File: config.mk
export PLATFORM = asap7
export DESIGN_NAME = exe_muldiv
export DESIGN_NICKNAME = d
export VERILOG_FILES = /design/src/rtl/mips_pkg.sv /design/src/rtl/exe_muldiv_step.sv /design/src/rtl/exe_muldiv.sv
export SDC_FILE = /design/constraint.sdc
export NUM_CORES = 1
export LEC_CHECK = 0
export ABC_CLOCK_PERIOD_IN_PS = 440
export BUFFER_PORTS_ARGS = -buffer_cell BUFx4_ASAP7_75t_R
export CAP_MARGIN = 20
export CORE_ASPECT_RATIO = 0.8
export CORE_MARGIN = 1
export CORE_UTILIZATION = 56
export CORNER = BC
export DETAILED_ROUTE_END_ITERATION = 12
export MAX_ROUTING_LAYER = M5
export PLACE_DENSITY = 0.8
export SLEW_MARGIN = 15
export SYNTH_ARGS = -nofsm -noshare
export SYNTH_HDL_FRONTEND = slang
export SYNTH_SLANG_ARGS = --single-unit
File: constraint.sdc
# times in ps, capacitances in fF
create_clock -name clk -period 440 [get_ports clk]
set_input_delay 66 -clock clk [delete_from_list [all_inputs] [get_ports clk]]
set_output_delay 66 -clock clk [all_outputs]
set_load 0.5 [all_outputs]
File: src/rtl/mips_pkg.sv
// Shared definitions for the EXE-stage multiply/divide unit.
//   DEFAULT_XLEN : default operand width (HI and LO are each this wide)
//   md_op_e      : mul/div opcode as decoded into ID/EXE
//   md_state_e   : iterative unit FSM states
//   md_is_signed : true for the signed opcodes (MULT, DIV)
package mips_pkg;

  localparam int DEFAULT_XLEN = 32;

  typedef enum logic [1:0] {
    MD_MULT  = 2'b00,
    MD_MULTU = 2'b01,
    MD_DIV   = 2'b10,
    MD_DIVU  = 2'b11
  } md_op_e;

  typedef enum logic [1:0] {
    ST_IDLE = 2'b00,
    ST_CALC = 2'b01,
    ST_FIX  = 2'b10
  } md_state_e;

  // Signed ops are the even encodings; bit 1 selects divide.
  function automatic logic md_is_signed(input logic [1:0] op);
    return (op == MD_MULT) || (op == MD_DIV);
  endfunction

endpackage

File: src/rtl/exe_muldiv_step.sv
// muldiv_step: one combinational iteration of the multiply/divide datapath.
//   is_div : 1 = one restoring-division step, 0 = one shift-add multiply step
//   acc_i  : 2*XLEN accumulator {upper, lower}
//            multiply: {partial product, remaining multiplier bits}
//            divide  : {partial remainder, remaining dividend / quotient bits}
//   b_i    : multiplicand or divisor magnitude
//   acc_o  : accumulator after this iteration
module muldiv_step
  import mips_pkg::*;
#(
  parameter int XLEN = DEFAULT_XLEN
) (
  input  logic              is_div,
  input  logic [2*XLEN-1:0] acc_i,
  input  logic [XLEN-1:0]   b_i,
  output logic [2*XLEN-1:0] acc_o
);

  logic [XLEN:0]   add_sum;    // upper word plus optional multiplicand, with carry
  logic [XLEN:0]   rem_shift;  // partial remainder after shifting in the next dividend bit
  logic [XLEN+1:0] sub_diff;   // trial subtraction, MSB is the borrow

  always_comb begin
    add_sum   = {1'b0, acc_i[2*XLEN-1:XLEN]} +
                (acc_i[0] ? {1'b0, b_i} : {(XLEN+1){1'b0}});
    rem_shift = acc_i[2*XLEN-1:XLEN-1];
    sub_diff  = {1'b0, rem_shift} - {2'b00, b_i};
    acc_o     = '0;

    if (!is_div) begin
      // Carry lands in the top bit; the consumed multiplier bit falls off the bottom.
      acc_o = {add_sum, acc_i[XLEN-1:1]};
    end else if (sub_diff[XLEN+1]) begin
      // Borrow: restore (keep the shifted remainder) and record a 0 quotient bit.
      acc_o = {rem_shift[XLEN-1:0], acc_i[XLEN-2:0], 1'b0};
    end else begin
      // The shifted remainder is below 2*divisor, so the difference fits in XLEN bits.
      acc_o = {sub_diff[XLEN-1:0], acc_i[XLEN-2:0], 1'b1};
    end
  end

endmodule

File: src/rtl/exe_muldiv.sv
// exe_muldiv: iterative MULT/MULTU/DIV/DIVU unit for the EXE stage.
// Operates on magnitudes for XLEN cycles, then fixes signs in one extra cycle
// and writes the architectural HI/LO registers.
//   clk   : pipeline clock
//   rst   : asynchronous, active-low reset
//   start : launch request (ignored while busy or when flush is high)
//   op_i  : 00 MULT, 01 MULTU, 10 DIV, 11 DIVU
//   a_i   : rs operand, b_i : rt operand
//   flush : cancels any in-flight operation, HI/LO untouched
//   busy  : operation in flight (CALC or FIX)
//   stall : hold request to the hazard unit, start | busy
//   done  : one-cycle pulse in the cycle after HI/LO are written
//   hi/lo : HI and LO registers
module exe_muldiv
  import mips_pkg::*;
#(
  parameter int XLEN = DEFAULT_XLEN
) (
  input  logic            clk,
  input  logic            rst,
  input  logic            start,
  input  logic [1:0]      op_i,
  input  logic [XLEN-1:0] a_i,
  input  logic [XLEN-1:0] b_i,
  input  logic            flush,
  output logic            busy,
  output logic            stall,
  output logic            done,
  output logic [XLEN-1:0] hi,
  output logic [XLEN-1:0] lo
);

  localparam int            CW      = $clog2(XLEN);
  localparam logic [CW-1:0] CNT_MAX = CW'(XLEN - 1);

  md_state_e         state_q, state_d;
  logic [CW-1:0]     cnt_q, cnt_d;
  logic [1:0]        op_q, op_d;
  logic              sa_q, sa_d;
  logic              sb_q, sb_d;
  logic [2*XLEN-1:0] acc_q, acc_d;
  logic [XLEN-1:0]   b_q, b_d;
  logic [XLEN-1:0]   hi_q, hi_d;
  logic [XLEN-1:0]   lo_q, lo_d;
  logic              done_q, done_d;

  logic              in_signed;
  logic [XLEN-1:0]   a_mag, b_mag;
  logic              op_signed_q;
  logic              is_div_q;
  logic              div_zero;
  logic              neg_result;
  logic [2*XLEN-1:0] step_acc;
  logic [2*XLEN-1:0] prod_fix;
  logic [XLEN-1:0]   quo_fix, rem_fix;

  // Operand magnitudes; unsigned ops pass straight through. The most negative
  // value maps to itself, which is the correct unsigned magnitude.
  assign in_signed = md_is_signed(op_i);
  assign a_mag     = (in_signed && a_i[XLEN-1]) ? -a_i : a_i;
  assign b_mag     = (in_signed && b_i[XLEN-1]) ? -b_i : b_i;

  assign op_signed_q = md_is_signed(op_q);
  assign is_div_q    = op_q[1];
  assign div_zero    = (b_q == '0);
  assign neg_result  = op_signed_q && (sa_q ^ sb_q);

  muldiv_step #(
    .XLEN(XLEN)
  ) u_step (
    .is_div(is_div_q),
    .acc_i (acc_q),
    .b_i   (b_q),
    .acc_o (step_acc)
  );

  // Sign correction of the magnitude result. A zero divisor leaves the
  // all-ones quotient alone so signed and unsigned divide-by-zero agree;
  // the remainder still takes the dividend sign, which restores HI = a.
  always_comb begin
    prod_fix = acc_q;
    quo_fix  = acc_q[XLEN-1:0];
    rem_fix  = acc_q[2*XLEN-1:XLEN];
    if (neg_result) begin
      prod_fix = -acc_q;
    end
    if (neg_result && !div_zero) begin
      quo_fix = -acc_q[XLEN-1:0];
    end
    if (op_signed_q && sa_q) begin
      rem_fix = -acc_q[2*XLEN-1:XLEN];
    end
  end

  // Next-state and datapath control.
  always_comb begin
    state_d = state_q;
    cnt_d   = cnt_q;
    op_d    = op_q;
    sa_d    = sa_q;
    sb_d    = sb_q;
    acc_d   = acc_q;
    b_d     = b_q;
    hi_d    = hi_q;
    lo_d    = lo_q;
    done_d  = 1'b0;

    if (flush) begin
      // Flush beats everything, including a same-cycle start and the FIX write.
      state_d = ST_IDLE;
      cnt_d   = '0;
    end else begin
      case (state_q)
        ST_IDLE: begin
          if (start) begin
            op_d    = op_i;
            sa_d    = in_signed & a_i[XLEN-1];
            sb_d    = in_signed & b_i[XLEN-1];
            acc_d   = {{XLEN{1'b0}}, a_mag};
            b_d     = b_mag;
            cnt_d   = '0;
            state_d = ST_CALC;
          end
        end
        ST_CALC: begin
          acc_d = step_acc;
          cnt_d = cnt_q + 1'b1;
          if (cnt_q == CNT_MAX) begin
            state_d = ST_FIX;
          end
        end
        ST_FIX: begin
          if (is_div_q) begin
            hi_d = rem_fix;
            lo_d = quo_fix;
          end else begin
            hi_d = prod_fix[2*XLEN-1:XLEN];
            lo_d = prod_fix[XLEN-1:0];
          end
          done_d  = 1'b1;
          state_d = ST_IDLE;
        end
        default: begin
          state_d = ST_IDLE;
          cnt_d   = '0;
        end
      endcase
    end
  end

  always_ff @(posedge clk or negedge rst) begin
    if (!rst) begin
      state_q <= ST_IDLE;
      cnt_q   <= '0;
      op_q    <= '0;
      sa_q    <= 1'b0;
      sb_q    <= 1'b0;
      acc_q   <= '0;
      b_q     <= '0;
      hi_q    <= '0;
      lo_q    <= '0;
      done_q  <= 1'b0;
    end else begin
      state_q <= state_d;
      cnt_q   <= cnt_d;
      op_q    <= op_d;
      sa_q    <= sa_d;
      sb_q    <= sb_d;
      acc_q   <= acc_d;
      b_q     <= b_d;
      hi_q    <= hi_d;
      lo_q    <= lo_d;
      done_q  <= done_d;
    end
  end

  assign busy  = (state_q != ST_IDLE);
  assign stall = start | busy;
  assign done  = done_q;
  assign hi    = hi_q;
  assign lo    = lo_q;

endmodule

==> impl_metrics.json, run 1 <==
{
  "status": "finished with violations",
  "violations": "hold timing, setup timing",
  "synth_xor_area_frac": 0.1546,
  "final_cells": 2518,
  "synthTopCellsByArea": "DFFASRHQNx1 (25%), XNOR2x2 (12%), AO21x1 (8.4%), AND2x2 (6.7%), OA21x2 (5.1%)",
  "first_pass_iters": 4,
  "drc_errors": 0,
  "dp_hpwl_um": 5320,
  "worstSetupEndpointType": "flop",
  "syn_area_um2": 261.7,
  "track_usage": 0.1933,
  "cp_slowest_cell": "DFFASRHQNx1",
  "yosys.area_share.adder": 0.01760,
  "maxCapViolCount": 0,
  "clk_pin_slew_ps": 17,
  "required_ps": 490,
  "grt_max_degree": 89,
  "async_reset_ff_frac": 1.000,
  "design.core.area_um2": 462.7,
  "drt_wl_total_um": 6978,
  "die_w_um": 26.17,
  "timing.final.crit_share": 1.028,
  "setup_violations": 2,
  "fmax_mhz": 2211,
  "finalClockSkew_ps": 36.28,
  "cts_tree": "done",
  "finalSetupTns_ps": -12.49,
  "cts_htree_levels": 4,
  "grt_first_pass_wirelength_um": 10430,
  "hold_viol": 1,
  "fillCellCount": 2298,
  "cp_top_family": "simple AND/OR/NAND/NOR gates",
  "grt_pass1_vias": 18670,
  "diodes": 0,
  "hold_ws_ps": -4.821,
  "syn_to_final_growth_pct": 11.73,
  "ys_seq_area_frac": 0.2491,
  "dieArea_um2": 558.3,
  "cts_buffers": 17,
  "clock_latency_ps": 89,
  "cpPeakStageDelay_ps": 54,
  "ys_ff_latch": 172,
  "drt_iter0_drc": 666,
  "wl_m2_um": 2437,
  "post_drt_via_cell_ratio": 8.634,
  "nets": 2435,
  "postLayoutSetupSlackWorst_ps": -12.28,
  "dp_cells": 2484,
  "ios": 137,
  "syn_inst": 2112,
  "startpoint_type": "flop",
  "initial_utilization": 0.5656,
  "yosysTopAreaCell": "DFFASRHQNx1",
  "cp_num_buf_inv": 1,
  "clock_sinks": 172,
  "dr_wl_m3_um": 3076,
  "clock_path_buffers": 2,
  "cts-root-buf": "BUFx8",
  "tightest_slew_ps": 252.6,
  "fp-row-count": 71,
  "ys_warn_count": 1,
  "worstPathCellList": "BUFx6f -> OR3x1 -> AND4x1 -> AO32x1 -> AO32x1 -> AO211x2 -> OR4x1 -> NAND2x1 -> XNOR2x2 -> AND2x2 -> AO221x1",
  "detail-route-antenna-nets": 0,
  "gp_congestion": 0.7273,
  "arrival_ps": 503,
  "grt_remaining_overflow": 0,
  "critical_path_class": "flop to flop",
  "synth_flop_cell": "DFFASRHQNx1",
  "synth_compound_gate_area_share": 0.2660,
  "power_leakage_nw": 190.6,
  "drive_gt1_frac": 0.4285,
  "synth_top_area_frac": 0.2491,
  "relSlewSlack": 0.2105,
  "power_density_nw_per_um2": 18120,
  "ys_types": 46,
  "die_y_um": 21.34,
  "vdd_drop_max_v": 0.006952,
  "rsz0062_at_grt": "no",
  "slew_violations": 0,
  "syn_area_per_cell_um2": 0.1239,
  "synth_comb_area_leader": "compound AO/OA/AOI/OAI gates",
  "wl_m4_um": 1313,
  "yosys.area_share.simple": 0.2411,
  "fin_crit_ps": 452.3,
  "crit_fanout": 69,
  "via_count": 21740,
  "numPortBuffers": 136,
  "wl_per_cell_um": 2.771,
  "worst_path_most_repeated_cell": "AO32x1",
  "hp-class": "input pin to flop"
}
-- path summary, 6_finish.rpt --
kind                           from         to  slack, ps  depth (start not counted)
min in group asynchronous       rst  acc_q[62]         11                          1
hold reg to reg              lo[25]     lo[25]         43                          1
setup / recovery           acc_q[0]  acc_q[61]        -12                         11
setup reg to reg           acc_q[0]  acc_q[61]        -12                         11
hold / removal              op_i[1]    op_q[1]         -5                          2
max in group asynchronous       rst  acc_q[34]        304                          3
-- layout by cell type, fill, tap and decap left out, types with 6 or more instances in the layout --
cell type	n
AND2x2	200
AND3x1	85
AND4x1	48
AND5x1	16
AO21x1	251
AO221x1	20
AO222x2	9
AO22x1	14
AO31x2	6
AO32x1	30
AOI211x1	6
AOI21x1	33
BUFx16f	17
BUFx3	69
BUFx4	136
DFFASRHQNx1	172
INVx1	172
MAJx2	32
NAND2x1	131
NOR2x1	65
OA211x2	67
OA21x2	132
OA22x2	6
OA31x2	8
OAI21x1	27
OAI22x1	8
OR2x2	46
OR3x1	62
OR4x1	22
TIEHIx1	172
XNOR2x2	199
XOR2x2	50
-- cell type report --
type,count,area [um2],area share
multi-input combinational,1614,177.8,0.6079
sequential,172,65.20,0.2230
timing repair buffer,212,21.04,0.07195
inverter,174,7.640,0.02613
tie,172,7.523,0.02573
clock buffer,19,5.715,0.01955
tap,142,4.141,0.01416
clock inverter,13,3.397,0.01162
-- routing by layer --
layer / global-route usage / share of wire / vias up
M4: 0.05718 / 0.19 / 185
M2: 0.3838 / 0.35 / 11710
M1: - / - / 7645
M5: 0.02503 / 0.022 / 0
M7: - / 0 / -
M6: - / 0 / 0
M3: 0.2665 / 0.44 / 2201
-- stage by stage --
stage	total power, mW	cell area [um2]	utilization	hold slack [ps]	setup slack [ps]
detailed placement	4.488	282.9	0.6114	42.33	45.52
CTS	5.210	292.0	0.6311	13.86	59.34
finish	5.299	292.4	0.6319	-4.821	-12.28
global placement	4.451	282.9	0.6114	41.58	45.60
global route	5.415	292.4	0.6319	0.09306	5.534
floorplan	4.037	269.2	-	38.04	6.782
-- logic make-up after synthesis --
kind of cell / count (synthesis)
adder cells (fa/ha/maj): 34
flip-flops: 172
buffers and inverters: 325
XOR/XNOR: 252
AO/OA/AOI/OAI: 634
other: 1
AND/OR/NAND/NOR: 694
-- worst register-to-register path: cells and delay by family, from the launching register on --
family | cells | stage delay [ps]
and+or+nand+nor | 5 | 207
DFF | 1 | 54
xor gates and xnor gates | 1 | 29
buffers and inverters | 1 | 26
AOI/OAI and AO/OA | 4 | 102
-- state kept, by name (all words and copies together) (netlist names) --
signal / count
op_q: 2
sb_q: 1
lo: 32
cnt_q: 5
done: 1
b_q: 32
hi: 32
sa_q: 1
state_q: 2
acc_q: 64
-- power breakdown --
part	switching, mW	internal, mW	total (mW)	leakage, nW
sequential	0.274	0.635	0.908	19.0
combinational	1.68	1.96	3.65	164
clock	0.316	0.426	0.742	7.11
-- synthesized netlist by cell type, drive strengths merged, types with 27 or more instances --
master,count
DFFASRHQN,172
OA21,132
INV,174
NAND2,132
OA211,67
AO21,251
AND4,48
AOI21,33
NOR2,65
XOR2,50
BUF,151
XNOR2,202
OR2,46
AO32,30
AND3,85
MAJ,32
OR3,65
OAI21,27
AND2,200
-- timing repair --
| action | 4_1_cts | 5_1_grt |
|---|---|---|
| endpoints found under the hold margin | 0 | 1 |
| hold buffers | 0 | 1 |
| setup buffers | 0 | 0 |
| resized for setup | 0 | 0 |
Note: power is estimated with default switching activity, not from simulation.
==> run 2: changes to the inputs <==
ABC_CLOCK_PERIOD_IN_PS = 466   (was 440)
CORE_ASPECT_RATIO = default   (was 0.8)
CORE_UTILIZATION = 63   (was 56)
PLACE_DENSITY = 0.84   (was 0.8)
SYNTH_HIERARCHICAL = 1   (was default)
SYNTH_MINIMUM_KEEP_SIZE = 0   (was default)
clock period = 466 ps   (was 440 ps; I/O delays follow)
==> run 2 against run 1 <==
The run now ends clean. Clock power is 35% lower. Die area decreased by 6.0%. Final cell count rose by 4.3%. Total power shrank 10%. Hold slack improved by 19 ps. First-iteration DRC count increased by 7.1%. Largest power group unchanged.
==> impl_metrics.json, run 2 <==
{
  "dp_hpwl_um": 5118,
  "arrival_ps": 478,
  "wl_per_cell_um": 2.458,
  "syn_area_per_cell_um2": 0.1215,
  "clk_pin_slew_ps": 14,
  "numPortBuffers": 136,
  "netlist_top_cells_count": "AND2x2 (271), INVx1 (230), AO21x1 (212)",
  "layout_common_cells": "AND2x2 (271), INVx1 (226), AO21x1 (212)",
  "ys_seq_area_frac": 0.2368,
  "syn_area_um2": 275.3,
  "finalClockSkew_ps": 5.342,
  "dr_wl_m3_um": 2930,
  "relSlewSlack": 0.4455,
  "grt_max_degree": 75,
  "crit-reg2reg-capture": "acc_q[59]",
  "cp_num_buf_inv": 1,
  "slew_violations": 0,
  "ys_ff_latch": 172,
  "tightest_slew_ps": 177.4,
  "nets": 2535,
  "cts_tree": "done",
  "gp_congestion": 0.7433,
  "initial_utilization": 0.6353,
  "worstPathCellList": "INVx2 -> AND2x2 -> NAND2x1 -> FAx1 -> MAJx2 -> AO222x2 -> MAJx2 -> AO32x1 -> AOI211x1 -> OAI21x1 -> AOI221x1 -> OA21x2 -> XNOR2x2 -> AOI211x1 -> AO32x1",
  "hp-class": "input pin to asynchronous set/reset pin",
  "final_cells": 2627,
  "ys_warn_count": 33,
  "final_common_cell": "AND2x2",
  "dieArea_um2": 524.6,
  "maxCapViolCount": 0,
  "cts_resized": 0,
  "syn_inst": 2266,
  "rsz0062_at_grt": "no",
  "required_ps": 518,
  "yosysMostFrequentCell": "AND2x2",
  "max_flop_register": "acc_q",
  "wl_m4_um": 949,
  "design.core.area_um2": 433.3,
  "critical_path_class": "flop to flop",
  "yosysTopAreaCell": "DFFASRHQNx1",
  "crit_fanout": 15,
  "r2r-start": "acc_q[0]",
  "track_usage": 0.1878,
  "largest_reg_flops": 64,
  "power_density_nw_per_um2": 15990,
  "grt_remaining_overflow": 0,
  "cpPeakStageDelay_ps": 56,
  "drt_wl_total_um": 6457,
  "power_leakage_nw": 188.7,
  "cp_slowest_cell": "DFFASRHQNx1",
  "cts-root-buf": "BUFx4",
  "reg2regPathDepth": 15,
  "hold_buffers": 0,
  "detail-route-antenna-nets": 0,
  "synthTopCellsByArea": "DFFASRHQNx1 (24%), XNOR2x2 (9.8%), AND2x2 (8.6%), AO21x1 (6.7%), OA21x2 (5.2%)",
  "synth_top_area_frac": 0.2368,
  "drt_iter0_drc": 713,
  "finalSetupTns_ps": 0,
  "post_drt_via_cell_ratio": 8.427,
  "reg2reg_slack_ps": 40,
  "grt_first_pass_wirelength_um": 9890,
  "synth_flop_cell": "DFFASRHQNx1",
  "hold_viol": 0,
  "first_pass_iters": 4,
  "fmax_mhz": 2345,
  "ys_types": 49,
  "clock_path_buffers": 2,
  "ios": 137,
  "vdd_drop_max_v": 0.004963,
  "clock_sinks": 172,
  "post-route-util": 0.6851,
  "die_w_um": 22.90,
  "via_count": 22140,
  "cts_buffers": 17,
  "status": "completed",
  "fin_crit_ps": 426.4,
  "diodes": 0,
  "cts_setup_buffers": 0,
  "drc_errors": 0,
  "startpoint_type": "flop",
  "timing.final.crit_share": 0.9151,
  "wl_m2_um": 2432,
  "cts_htree_levels": 4,
  "fp-row-count": 77,
  "dp_cells": 2598,
  "clock_latency_ps": 67,
  "die_y_um": 22.90,
  "syn_to_final_growth_pct": 7.838,
  "place_ws_ps": 49.28,
  "worstSetupEndpointType": "flop",
  "setup_violations": 0,
  "grt_pass1_vias": 18960,
  "drive_gt1_frac": 0.4133,
  "async_reset_ff_frac": 1.000,
  "postLayoutSetupSlackWorst_ps": 39.58,
  "cp_top_family": "compound AO/OA/AOI/OAI gates"
}
run 2: stage by stage:
step           hold WS, ps  instance area (um2)  total power [mW]
2_1_floorplan        44.28                282.8             3.924
3_3_place_gp         46.45                291.4             4.176
3_5_place_dp         47.13                291.4             4.218
4_1_cts              17.26                296.9             4.695
5_1_grt              14.54                296.9             4.868
6_report             14.43                296.9             4.746
run 2: worst max path at each step:
stage,startpoint,endpoint,slack (ps),cells past startpoint
after global routing,acc_q[0],acc_q[59],31,15
after floorplan,acc_q[0],acc_q[59],0.3,19
after global placement,acc_q[0],acc_q[59],52,15
after CTS,acc_q[0],acc_q[59],48,15
after detailed placement,acc_q[0],acc_q[59],49,15
final,acc_q[0],acc_q[59],40,15
run 2: layer usage:
metal  GRT usage  share of wire
M6             -              0
M4       0.04144           0.15
M2        0.3697           0.38
M3        0.2700           0.45
M7             -              0
M5       0.02747          0.022
run 2: logic make-up after synthesis:
group / after synthesis / synth area share
buf+inv: 392 / 0.08352
other cells: 1 / 0.0001589
compound gates: 606 / 0.2456
flops: 172 / 0.2368
xor+xnor: 234 / 0.1371
simple gates: 805 / 0.2696
fa+ha+maj: 56 / 0.02722
run 2: cell type report:
type	count	area, um2
inverter	231	10.18
tie	172	7.523
tap	154	4.491
clock buffer	19	3.835
fill	2342	136.5
multi-input combinational	1701	187.1
timing repair buffer	168	16.97
clock inverter	10	1.604
sequential	172	65.20
run 2: power by group:
group | switching (mW) | internal (mW)
Sequential | 0.193 | 0.626
Clock | 0.231 | 0.248
Combinational | 1.65 | 1.80
